### src/rtl/adder_share_pkg.sv
// rtl/adder_share_pkg.sv - shared constants and state encoding for adder_share_ctrl
package adder_share_pkg;

    localparam int ADD_W = 16;

    localparam logic OP_ADD = 1'b0;
    localparam logic OP_SUB = 1'b1;

    typedef enum logic [1:0] {
        ST_IDLE = 2'd0,
        ST_EXEC = 2'd1,
        ST_DONE = 2'd2
    } state_t;

    // Round-robin pick between two requesters; caller guarantees |req.
    // With both requesting, the one that did not win last time goes next.
    function automatic logic rr_pick(input logic [1:0] req, input logic last_grant);
        if (req == 2'b11) begin
            return ~last_grant;
        end
        return req[1];
    endfunction

endpackage

### src/rtl/fa16.sv
// rtl/fa16.sv - 16-bit ripple-carry full adder datapath
// Ports: A, B (addends), Ci (carry in), S (sum), Co (carry out). Purely combinational.
module FA16 (
    input  logic [15:0] A,
    input  logic [15:0] B,
    input  logic        Ci,
    output logic [15:0] S,
    output logic        Co
);

    logic [16:0] c;

    assign c[0] = Ci;

    genvar i;
    generate
        for (i = 0; i < 16; i++) begin : g_bit
            assign S[i]   = A[i] ^ B[i] ^ c[i];
            assign c[i+1] = (A[i] & B[i]) | (c[i] & (A[i] ^ B[i]));
        end
    endgenerate

    assign Co = c[16];

endmodule

### src/rtl/adder_share_ctrl.sv
// rtl/adder_share_ctrl.sv - time-shares one FA16 between two add/subtract requesters
// Ports: clk, rst_n (async active-low); req/op/A0/B0/A1/B1 from requesters;
//        gnt/done one-hot pulses; S/Co/V/Z registered result and flags; busy.
module adder_share_ctrl
    import adder_share_pkg::*;
#(
    parameter int W    = 16,
    parameter int NREQ = 2
) (
    input  logic            clk,
    input  logic            rst_n,
    input  logic [NREQ-1:0] req,
    input  logic [NREQ-1:0] op,
    input  logic [W-1:0]    A0,
    input  logic [W-1:0]    B0,
    input  logic [W-1:0]    A1,
    input  logic [W-1:0]    B1,
    output logic [NREQ-1:0] gnt,
    output logic [NREQ-1:0] done,
    output logic [W-1:0]    S,
    output logic            Co,
    output logic            V,
    output logic            Z,
    output logic            busy
);

    state_t         state, state_nxt;
    logic [W-1:0]   op_a, op_b;
    logic           op_sub;
    logic           owner;
    logic           last_grant;

    logic           grant_owner;
    logic           grant_take;
    logic [NREQ-1:0] gnt_c;

    logic [W-1:0]   b_mod;
    logic [W-1:0]   sum;
    logic           carry;

    always_comb begin
        state_nxt   = state;
        grant_take  = 1'b0;
        grant_owner = 1'b0;
        gnt_c       = '0;
        case (state)
            ST_IDLE: begin
                if (|req) begin
                    grant_take  = 1'b1;
                    grant_owner = rr_pick(req, last_grant);
                    gnt_c       = grant_owner ? 2'b10 : 2'b01;
                    state_nxt   = ST_EXEC;
                end
            end
            ST_EXEC: state_nxt = ST_DONE;
            ST_DONE: state_nxt = ST_IDLE;
            default: state_nxt = ST_IDLE;
        endcase
    end

    // Subtract is A + ~B + 1, so the op bit doubles as the carry-in.
    assign b_mod = (op_sub == OP_SUB) ? ~op_b : op_b;

    FA16 u_fa16 (
        .A  (op_a),
        .B  (b_mod),
        .Ci (op_sub),
        .S  (sum),
        .Co (carry)
    );

    always_ff @(posedge clk or negedge rst_n) begin
        if (!rst_n) begin
            state      <= ST_IDLE;
            op_a       <= '0;
            op_b       <= '0;
            op_sub     <= OP_ADD;
            owner      <= 1'b0;
            last_grant <= 1'b1;
            S          <= '0;
            Co         <= 1'b0;
            V          <= 1'b0;
            Z          <= 1'b0;
        end else begin
            state <= state_nxt;
            if (grant_take) begin
                op_a       <= grant_owner ? A1 : A0;
                op_b       <= grant_owner ? B1 : B0;
                op_sub     <= op[grant_owner];
                owner      <= grant_owner;
                last_grant <= grant_owner;
            end
            if (state == ST_EXEC) begin
                S  <= sum;
                Co <= carry;
                V  <= (op_a[W-1] == b_mod[W-1]) && (sum[W-1] != op_a[W-1]);
                Z  <= (sum == '0);
            end
        end
    end

    // gnt is decoded from IDLE and live req, so it is masked while reset is
    // asserted to keep it low even if requesters hold req through reset.
    assign gnt  = gnt_c & {NREQ{rst_n}};
    assign done = (state == ST_DONE) ? (owner ? 2'b10 : 2'b01) : '0;
    assign busy = (state == ST_EXEC) || (state == ST_DONE);

endmodule

### config.mk
export PLATFORM = asap7
export DESIGN_NAME = adder_share_ctrl
export DESIGN_NICKNAME = d
export VERILOG_FILES = /design/src/rtl/adder_share_pkg.sv /design/src/rtl/fa16.sv /design/src/rtl/adder_share_ctrl.sv
export SDC_FILE = /design/constraint.sdc
export NUM_CORES = 1
export LEC_CHECK = 0
export BUFFER_PORTS_ARGS = -buffer_cell BUFx2_ASAP7_75t_R
export CAP_MARGIN = 20
export CORE_ASPECT_RATIO = 1.2
export CORE_MARGIN = 1
export CORE_UTILIZATION = 40
export CORNER = BC
export DETAILED_ROUTE_END_ITERATION = 10
export SLEW_MARGIN = 5
export SYNTH_ARGS = -nofsm -noshare
export SYNTH_HDL_FRONTEND = slang
export SYNTH_SLANG_ARGS = --single-unit
### constraint.sdc
# times in ps, capacitances in fF
create_clock -name clk -period 1670 [get_ports clk]
set_input_delay 0 -clock clk [delete_from_list [all_inputs] [get_ports clk]]
set_output_delay 0 -clock clk [all_outputs]
set_load 0.5 [all_outputs]
==> results of run 1 <==
## worst reg2reg max path: cells and delay by family, from the launching register on
family	cells	stage delay, ps
DFF	1	96
AOI/OAI and AO/OA	2	27
and+or+nand+nor	3	78
adders and majority gates	15	342
buffers and inverters	11	149
## path summary, 6_finish.rpt
| check | startpoint | endpoint | slack, ps | depth (start not counted) |
|---|---|---|---|---|
| setup reg to reg | op_sub | Z | 965 | 31 |
| hold / removal | rst_n | op_b[15] | -3 | 2 |
| max in group asynchronous | rst_n | last_grant | 1607 | 2 |
| setup / recovery | op_sub | Z | 965 | 31 |
| hold reg to reg | S[5] | S[5] | 40 | 1 |
| min in group clk | req[0] | owner | -0.2 | 3 |
## sequential cells by signal, indices dropped and copies added (netlist names)
name,cells
Z,1
V,1
last_grant,1
Co,1
owner,1
S,16
op_b,16
op_sub,1
op_a,16
state,2
## where the power goes
part / leakage [nW] / internal, W / switching (W)
Combinational: 24.9 / 0.000144 / 0.000135
Clock: 0.919 / 0.0000158 / 0.0000166
Sequential: 6.53 / 0.0000889 / 0.0000185
Total: 32.3 / 0.000249 / 0.000170
## layout by cell type, fill, tap and decap left out
| cell | instances |
|---|---|
| XOR2x2_ASAP7_75t_R | 14 |
| OAI21x1_ASAP7_75t_R | 2 |
| NOR2x1_ASAP7_75t_R | 23 |
| BUFx2_ASAP7_75t_R | 218 |
| OA221x2_ASAP7_75t_R | 13 |
| AND3x1_ASAP7_75t_R | 7 |
| AO221x1_ASAP7_75t_R | 1 |
| AND2x2_ASAP7_75t_R | 2 |
| FAx1_ASAP7_75t_R | 15 |
| INVx1_ASAP7_75t_R | 52 |
| TIEHIx1_ASAP7_75t_R | 56 |
| NAND2x1_ASAP7_75t_R | 15 |
| AOI21x1_ASAP7_75t_R | 1 |
| AND4x1_ASAP7_75t_R | 4 |
| BUFx12_ASAP7_75t_R | 2 |
| BUFx4_ASAP7_75t_R | 5 |
| AND2x4_ASAP7_75t_R | 1 |
| INVx5_ASAP7_75t_R | 1 |
| INVx2_ASAP7_75t_R | 1 |
| OA211x2_ASAP7_75t_R | 1 |
| AO21x1_ASAP7_75t_R | 33 |
| OA21x2_ASAP7_75t_R | 15 |
| XNOR2x2_ASAP7_75t_R | 3 |
| AO21x2_ASAP7_75t_R | 6 |
| OA22x2_ASAP7_75t_R | 20 |
| DFFASRHQNx1_ASAP7_75t_R | 56 |
## metrics by stage
| step | power, W | setup WS [ps] |
|---|---|---|
| after detailed placement | 0.000362 | 969 |
| after global placement | 0.000359 | 979 |
| after global routing | 0.000437 | 928 |
| after CTS | 0.000418 | 962 |
| after floorplan | 0.000330 | 1036 |
| final | 0.000419 | 965 |
## routing by layer
layer | global-route usage, % | routed length [µm]
M2 | 16.5 | 356
M3 | 15.5 | 515
M4 | 2.96 | 106
M5 | 3.32 | 59
M6 | 0 | 0
M7 | 0 | 0
## synthesized netlist by cell type (all sizes together)
| library cell | count | area share, % |
|---|---|---|
| TIEHI | 1 | 0.092 |
| XOR2 | 14 | 4.7 |
| NOR2 | 23 | 4.2 |
| BUF | 19 | 4.2 |
| OA21 | 15 | 3.2 |
| AO21 | 39 | 7.3 |
| XNOR2 | 3 | 1.0 |
| OAI21 | 2 | 0.49 |
| AND2 | 3 | 0.67 |
| NAND2 | 15 | 2.8 |
| OA221 | 13 | 6.4 |
| AND4 | 4 | 0.86 |
| OA22 | 20 | 6.1 |
| DFFASRHQN | 56 | 45 |
| FA | 15 | 6.4 |
| AOI21 | 1 | 0.24 |
| OA211 | 1 | 0.24 |
| INV | 53 | 4.9 |
| AND3 | 7 | 1.3 |
| AO221 | 1 | 0.31 |
## area by class of cell
class | count | area (µm²) | area share (%)
Multi-Input combinational cell | 176 | 22.0 | 32.6
Inverter | 53 | 2.33 | 3.45
Clock inverter | 1 | 0.102 | 0.151
Timing Repair Buffer | 218 | 15.9 | 23.5
Sequential cell | 56 | 21.2 | 31.4
Tap cell | 86 | 2.51 | 3.71
Clock buffer | 7 | 0.977 | 1.45
Tie cell | 56 | 2.45 | 3.63
## logic make-up after synthesis
kind of cell / count (synthesis) / share of synthesized area, %
xor gates and xnor gates: 17 / 5.72
and+or+nand+nor: 52 / 9.79
other: 1 / 0.0918
DFF: 56 / 44.5
adders and majority gates: 15 / 6.42
buffers and inverters: 72 / 9.12
AOI/OAI and AO/OA: 92 / 24.3
## timing repair
| action | 4_1_cts | 5_1_grt |
|---|---|---|
| hold buffers | 107 | 18 |
| endpoints found under the hold margin | 80 | 22 |
| setup buffers | 0 | 0 |
==> run summary, run 1 <==
STA
------------------------------------------------------------------------------------
Minimum hold slack                                                          -2.87 ps
Final Slew Violations                                                              0
Transition time at the pin with the least slew margin                         217 ps
Clock period minus final worst setup slack                                    705 ps
Worst clock skew                                                             4.30 ps
Number of hold-slack violations in the final timing report                         2
Total negative slack                                                            0 ps
Period utilisation layout                                                      42.2%
Final setup fails                                                                  0
RSZ-0062 raised after global routing                                           false
Slew margin rel.                                                               32.1%
Fmax                                                                        1420 MHz

WORST SETUP PATH
------------------------------------------------------------------------------------
Peak fanout along the critical path                                               17
Slowest stage cell on the critical path                                 DFFASRHQNx1_ASAP7_75t_R
Biggest cell delay along the critical path                                     96 ps
Setup CP Type                                                           flip-flop to flip-flop
Count of buffering cells on the critical path with inverters included             11
Kind of cell adding the most delay to the critical path                  adder cells
Worst Setup End Kind                                                       flip-flop
Required time at the endpoint of the critical path                           1702 ps
Dominant cell type by count on the critical path                        FAx1_ASAP7_75t_R
Worst path arrival time                                                       737 ps
Type of element launching the critical path                                flip-flop

LAYOUT
------------------------------------------------------------------------------------
Area growth from synthesis to layout                                           41.7%
Number of fill cells in the layout                                               669
Final Core Density                                                             58.5%
Nets                                                                             651
Share of layout cells above drive strength 1                                   53.3%
Layout Cell Area excl Fill                                                  67.5 µm²
Filler-free cell count of the finished design                                    653
ANT cells                                                                          0

DRT
------------------------------------------------------------------------------------
Router iterations before antenna repair                                            3
Via density per instance                                                        5.75
Count of antenna-violating nets left after detailed routing                        0
Detailed-route DRC error count                                                     0
Wire per inst                                                                1.59 µm
Via Count                                                                       3753
Post-detailed-routing wire length                                            1040 µm
Drt first-iter violations                                                         67

GRT
------------------------------------------------------------------------------------
Vias in the first global route                                                  3642
Overall track demand over capacity in global routing                           7.79%
Pin count of the biggest net entering global routing                              59
First-pass GRT wire length                                                   1660 µm
Sum of overflow across all layers after global routing                             0

DIE
------------------------------------------------------------------------------------
I/O pin cnt                                                                       94
Effective utilization at floorplan                                             41.3%
Die span in y                                                                14.0 µm
Standard cell core area                                                      115 µm²
Die area                                                                     167 µm²
Row Count                                                                         43
Chip width                                                                   12.0 µm

RUN
------------------------------------------------------------------------------------
Number of maximum-capacitance constraint violations                                0

CLOCK TREE
------------------------------------------------------------------------------------
Deepest clock path buffer count                                                    2
TritonCTS sink count                                                              56
H-tree level count                                                                 2
Clock latency on the worst-skew pair                                           46 ps
Clk pin slew, worst setup/hold paths                                           24 ps
Clock Root Buffer                                                       BUFx4_ASAP7_75t_R
TritonCTS clock tree                                                            done
Post-cts sizing count                                                              0
Clock buffers created by TritonCTS                                                 5

OUTCOME
------------------------------------------------------------------------------------
Result of the run                                                       complete, but fails checks
Violated checks                                                          hold timing

PLACED DESIGN
------------------------------------------------------------------------------------
Port Buffers                                                                      93
Post-placement cell area                                                    57.3 µm²
Post-placement cell count                                                        520
Global placer's final weighted congestion                                      0.543
Placed wire-length estimate                                                   716 µm

POWER
------------------------------------------------------------------------------------
Maximum vdd drop                                                             2.17 mV
Total leakage power                                                          32.3 nW
Power density of the placed cells                                        6200 nW/µm²

LOGIC SYNTHESIS
------------------------------------------------------------------------------------
Synth cell types                                                                  27
Mean Syn Cell Area                                                         0.156 µm²
Number of storage elements in the synthesis netlist                               56
Total of warnings raised by yosys                                                  1
Post-synthesis instance area                                                47.7 µm²
Count of mapped cells out of synthesis                                           305
Sequential-to-total area share from yosys stat                                 44.5%

WORST HOLD PATH
------------------------------------------------------------------------------------
Hold WC Path Type                                                       primary input to asynchronous set/reset pin

Power figures use the tool's default switching activity.
==> run 2: changes to the inputs <==
PLACE_DENSITY = 0.66   (was default)
clock period = 640 ps   (was 1670 ps; I/O delays follow)
==> run 2 against run 1 <==
  * The run now ends clean
  * Sequential share of layout area is essentially flat
  * Maximum frequency grew 16%
  * Worst setup slack lost 930 ps
  * Sequential power grew to 2.6 times the previous value
==> run summary, run 2 (synthesis results as in run 1) <==
OUTCOME
-------------------------------------------------------------------------------------
Result of the run                                                        finished clean

STA
-------------------------------------------------------------------------------------
Final setup fails                                                                   0
Minimum hold slack                                                            1.36 ps
Clock period minus final worst setup slack                                     609 ps
Total negative slack                                                             0 ps
Worst clock skew                                                              3.70 ps
Final WS setup                                                                30.5 ps
Final Slew Violations                                                               0
Slew margin rel.                                                                34.6%
Period utilisation layout                                                       95.2%
Fmax                                                                         1640 MHz
Number of hold-slack violations in the final timing report                          0
Transition time at the pin with the least slew margin                          209 ps
RSZ-0062 raised after global routing                                            false

LAYOUT
-------------------------------------------------------------------------------------
Nets                                                                              652
Share of layout cells above drive strength 1                                    53.3%
Area growth from synthesis to layout                                            41.6%
Number of fill cells in the layout                                                611
Highest-count cells in the layout ignoring fill and taps                 BUFx2_ASAP7_75t_R, DFFASRHQNx1_ASAP7_75t_R, TIEHIx1_ASAP7_75t_R, INVx1_ASAP7_75t_R, AO21x1_ASAP7_75t_R
Layout Cell Area excl Fill                                                   67.5 µm²
Most frequent standard cell in the layout excluding fill and tap cells   BUFx2_ASAP7_75t_R
Sequential Area                                                              21.2 µm²
Multi-input combinational cell area                                          22.0 µm²
Largest registers                                                        S (16), op_a (16), op_b (16)
ANT cells                                                                           0

WORST SETUP PATH
-------------------------------------------------------------------------------------
Kind of cell adding the most delay to the critical path                   adder cells
Slowest stage cell on the critical path                                  DFFASRHQNx1_ASAP7_75t_R
Setup CP Type                                                            flip-flop to flip-flop
Worst Setup End Kind                                                        flip-flop
Count of buffering cells on the critical path with inverters included              13
Peak fanout along the critical path                                                14
Worst path arrival time                                                        640 ps
Dominant cell type by count on the critical path                         FAx1_ASAP7_75t_R
Biggest cell delay along the critical path                                      52 ps
Required time at the endpoint of the critical path                             671 ps
Type of element launching the critical path                                 flip-flop

CLOCK TREE
-------------------------------------------------------------------------------------
TritonCTS sink count                                                               56
H-tree level count                                                                  2
TritonCTS clock tree                                                             done
Clock buffers created by TritonCTS                                                  5
Clk pin slew, worst setup/hold paths                                            22 ps
Clock Root Buffer                                                        BUFx4_ASAP7_75t_R
Deepest clock path buffer count                                                     2
Clock latency on the worst-skew pair                                            45 ps

POWER
-------------------------------------------------------------------------------------
Total leakage power                                                           32.3 nW
Power density of the placed cells                                        16200 nW/µm²
Maximum vdd drop                                                              5.44 mV
Final Power                                                                 0.00109 W

DIE
-------------------------------------------------------------------------------------
Standard cell core area                                                       115 µm²
Chip width                                                                    12.0 µm
I/O pin cnt                                                                        94
Row Count                                                                          43
Die span in y                                                                 14.0 µm
Die area                                                                      167 µm²
Effective utilization at floorplan                                              41.3%

PLACED DESIGN
-------------------------------------------------------------------------------------
Worst setup timing slack at the placement stage                              0.346 ps
Port Buffers                                                                       93
Placed wire-length estimate                                                    722 µm
Global placer's final weighted congestion                                       0.544
Post-placement cell area                                                     57.6 µm²

GRT
-------------------------------------------------------------------------------------
Pin count of the biggest net entering global routing                               59
Overall track demand over capacity in global routing                            7.77%
Sum of overflow across all layers after global routing                              0
First-pass GRT wire length                                                    1640 µm
Vias in the first global route                                                   3622

DRT
-------------------------------------------------------------------------------------
Wire per inst                                                                 1.57 µm
Detailed-route DRC error count                                                      0
Post-detailed-routing wire length                                             1030 µm
Drt first-iter violations                                                          70
Router iterations before antenna repair                                             3
Via Count                                                                        3686
Count of antenna-violating nets left after detailed routing                         0
Via density per instance                                                         5.64

WORST HOLD PATH
-------------------------------------------------------------------------------------
Hold WC Path Type                                                        primary input to flip-flop

RUN
-------------------------------------------------------------------------------------
Number of maximum-capacitance constraint violations                                 0

-- run 2: cell count changes in the layout (fill, tap and decap cells not counted), sizes merged --
cell / delta
BUF: +1
INV: -1
-- run 2: layout make-up --
class / count / area share [%]
multi-input combinational: 176 / 32.7
sequential: 56 / 31.5
timing repair buffer: 219 / 23.8
tap: 86 / 3.72
tie: 56 / 3.63
inverter: 53 / 3.46
clock buffer: 7 / 1.27
-- run 2: where the power goes --
group          internal [W]  total (W)  switching (W)  leakage (nW)
clock             0.0000330  0.0000725      0.0000395         0.685
combinational      0.000385   0.000747       0.000362          25.1
sequential         0.000232   0.000273      0.0000413          6.53
total              0.000650    0.00109       0.000442          32.3
-- run 2: routing by layer --
metal / part of all wire [%] / vias to the layer above / track usage, % / routed length (µm)
M2: 34 / 1986 / 16.0 / 347
M5: 6.3 / 0 / 3.57 / 65
M1: - / 1434 / - / -
M6: 0 / 0 / 0 / 0
M7: 0 / - / 0 / 0
M4: 8.9 / 63 / 2.66 / 92
M3: 51 / 203 / 15.9 / 522
-- run 2: final timing paths --
| check | startpoint | slack, ps | end | depth (start not counted) |
|---|---|---|---|---|
| min in group asynchronous | rst_n | 2 | op_b[15] | 2 |
| setup / recovery | op_sub | 31 | Z | 31 |
| max in group asynchronous | rst_n | 573 | last_grant | 2 |
| setup reg to reg | op_sub | 31 | Z | 31 |
| hold / removal | req[0] | 1 | owner | 3 |
| hold reg to reg | S[5] | 40 | S[5] | 1 |
-- run 2: metrics by stage --
step                instances  util, %
finish                    653     58.5
global route              653     58.5
CTS                       639     57.6
detailed placement        523     49.9
global placement          523     49.9
floorplan                 360        -
-- run 2: tightest hold or removal path, delay by kind of cell --
| kind | cells | cell delay (ps) |
|---|---|---|
| AOI/OAI and AO/OA | 2 | 47 |
| buffers and inverters | 1 | 12 |
-- run 2: what timing repair did --
action,4_1_cts,5_1_grt
hold buffers,109,12
setup buffers,0,2
endpoints found under the hold margin,76,15
pin swaps,2,17
setup endpoints to repair,1,2
gates resized for setup,0,1
==> run 3: changes to the inputs <==
HOLD_SLACK_MARGIN = 2.0   (was default)
==> run 3 against run 2 <==
  * Design area increased by 0.97%
  * Clock power increased by 0.6%
  * Via count increased by 0.71%
  * First-iteration DRC count unchanged
  * Sequential power about the same
  * Critical path depth unchanged
  * Critical path type unchanged
==> run summary, run 3 (synthesis results as in run 1) <==
GRT
-------------------------------------------------------------------------------------
M2 layer usage reported by global route                                         15.8%
M4 track demand over resource in global routing                                 2.59%
Top Usage Layer GRT                                                                M2
Overall track demand over capacity in global routing                            7.70%
Pin count of the biggest net entering global routing                               59
Vias in the first global route                                                   3630
Sum of overflow across all layers after global routing                              0
First-pass GRT wire length                                                    1630 µm
M3 usage in global routing                                                      15.8%

WORST SETUP PATH
-------------------------------------------------------------------------------------
Worst Setup End Kind                                                        flip-flop
Source of the critical timing path                                             op_sub
Biggest cell delay along the critical path                                      52 ps
FF-to-FF setup slack                                                            31 ps
Origin of the critical flop-to-flop path                                       op_sub
Dominant cell type by count on the critical path                         FAx1_ASAP7_75t_R
Setup CP Type                                                            flip-flop to flip-flop
Worst path arrival time                                                        641 ps
Endpoint of the worst register-to-register path                                     Z
Peak fanout along the critical path                                                14
Type of element launching the critical path                                 flip-flop
Count of buffering cells on the critical path with inverters included              13
Depth of the worst register-to-register path                                       31
Required time at the endpoint of the critical path                             671 ps
Slowest stage cell on the critical path                                  DFFASRHQNx1_ASAP7_75t_R
Kind of cell adding the most delay to the critical path                   adder cells
Critical path depth                                                                31
Crit path to                                                                        Z

OUTCOME
-------------------------------------------------------------------------------------
Result of the run                                                        finished clean

CLOCK TREE
-------------------------------------------------------------------------------------
Clock buffers created by TritonCTS                                                  5
TritonCTS clock tree                                                             done
TritonCTS sink count                                                               56
Deepest clock path buffer count                                                     2
H-tree level count                                                                  2
Clock Root Buffer                                                        BUFx4_ASAP7_75t_R
Clk pin slew, worst setup/hold paths                                            23 ps
Clock latency on the worst-skew pair                                            45 ps

LAYOUT
-------------------------------------------------------------------------------------
Largest registers                                                        S (16), op_a (16), op_b (16)
ANT cells                                                                           0
Area growth from synthesis to layout                                            43.0%
Sequential Area                                                              21.2 µm²
Filler-free cell count of the finished design                                     662
Number of fill cells in the layout                                                624
Nets                                                                              661
Multi-input combinational cell area                                          22.0 µm²
Highest-count cells in the layout ignoring fill and taps                 BUFx2_ASAP7_75t_R, DFFASRHQNx1_ASAP7_75t_R, TIEHIx1_ASAP7_75t_R, INVx1_ASAP7_75t_R, AO21x1_ASAP7_75t_R
Most frequent standard cell in the layout excluding fill and tap cells   BUFx2_ASAP7_75t_R
Share of layout cells above drive strength 1                                    54.0%

STA
-------------------------------------------------------------------------------------
Period utilisation layout                                                       95.2%
RSZ-0062 raised after global routing                                            false
Total negative slack                                                             0 ps
Final setup fails                                                                   0
Clock period minus final worst setup slack                                     609 ps
Transition time at the pin with the least slew margin                          208 ps
Final Slew Violations                                                               0
Number of hold-slack violations in the final timing report                          0
Worst clock skew                                                              3.24 ps
Slew margin rel.                                                                35.0%
Fmax                                                                         1640 MHz

DIE
-------------------------------------------------------------------------------------
Die span in y                                                                 14.0 µm
Row Count                                                                          43
I/O pin cnt                                                                        94
Standard cell core area                                                       115 µm²
Die area                                                                      167 µm²
Chip width                                                                    12.0 µm
Effective utilization at floorplan                                              41.3%

RUN
-------------------------------------------------------------------------------------
Number of maximum-capacitance constraint violations                                 0

DRT
-------------------------------------------------------------------------------------
Count of antenna-violating nets left after detailed routing                         0
Drt first-iter violations                                                          70
Via Count                                                                        3712
Wire per inst                                                                 1.56 µm
Post-detailed-routing wire length                                             1030 µm
Detailed-route DRC error count                                                      0
Router iterations before antenna repair                                             3
Via density per instance                                                         5.61

POWER
-------------------------------------------------------------------------------------
Cell internal power dissipation                                            0.000662 W
Total leakage power                                                           32.7 nW
Part of the power in registers                                                  24.6%
Comb power frac                                                                 68.8%
Switching fraction of total power                                               40.3%
Maximum vdd drop                                                              5.26 mV
Psw                                                                        0.000447 W
Relative contribution of the clock network to total power                        6.6%
Power density of the placed cells                                        16300 nW/µm²

PLACED DESIGN
-------------------------------------------------------------------------------------
Global placer's final weighted congestion                                       0.544
Placed wire-length estimate                                                    722 µm
Port Buffers                                                                       93
Post-placement cell count                                                         523

WORST HOLD PATH
-------------------------------------------------------------------------------------
Hold WC Path Type                                                        primary input to asynchronous set/reset pin

## run 3: cell type report
cell class,count,area share (%)
Timing Repair Buffer,228,24.5
Inverter,53,3.42
Tap cell,86,3.68
Tie cell,56,3.59
Clock buffer,7,1.26
Multi-Input combinational cell,176,32.3
Sequential cell,56,31.2
## run 3: layer usage
metal | share of wire, % | wire length, µm | up-vias
M2 | 34 | 348 | 2007
M3 | 51 | 532 | 194
M4 | 8.4 | 87 | 59
M1 | - | - | 1452
M5 | 6.4 | 66 | 0
M6 | 0 | 0 | 0
M7 | 0 | 0 | -
## run 3: through the flow
step / cell area [µm²] / total power [W] / utilization [%] / setup WS (ps) / hold WS, ps
after detailed placement: 57.6 / 0.000959 / 49.9 / 0.346 / 29.5
after CTS: 66.3 / 0.00110 / 57.4 / 5.39 / -13.1
final: 68.1 / 0.00111 / 59.1 / 30.6 / 1.04
after global placement: 57.6 / 0.000949 / 49.9 / 11.2 / 29.5
after global routing: 68.1 / 0.00115 / 59.1 / 1.10 / 2.11
after floorplan: 50.1 / 0.000862 / - / 6.08 / -25.8
## run 3: worst min path at each step
stage | startpoint | endpoint | slack, ps | cells past startpoint
5_1_grt | A1[11] | op_a[11] | 2 | 4
3_5_place_dp | B1[12] | op_b[12] | 30 | 3
2_1_floorplan | rst_n | last_grant | -26 | 0
6_report | rst_n | op_b[15] | 1 | 2
3_3_place_gp | B1[13] | op_b[13] | 30 | 3
4_1_cts | A0[11] | op_a[11] | -13 | 3
## run 3: repair_timing
| action | 4_1_cts | 5_1_grt |
|---|---|---|
| setup buffers | 0 | 2 |
| endpoints found under the hold margin | 90 | 29 |
| setup endpoints to repair | 1 | 2 |
| hold buffers | 107 | 23 |
| pin swaps | 2 | 17 |
| resized for setup | 0 | 1 |
## run 3: power by group through the flow
stage	logic [W]	registers, W	clock network (W)
final	0.000763	0.000273	0.0000729
after CTS	0.000750	0.000274	0.0000735
after floorplan	0.000592	0.000270	0
after detailed placement	0.000681	0.000278	0
after global routing	0.000801	0.000277	0.0000759
after global placement	0.000671	0.000278	0
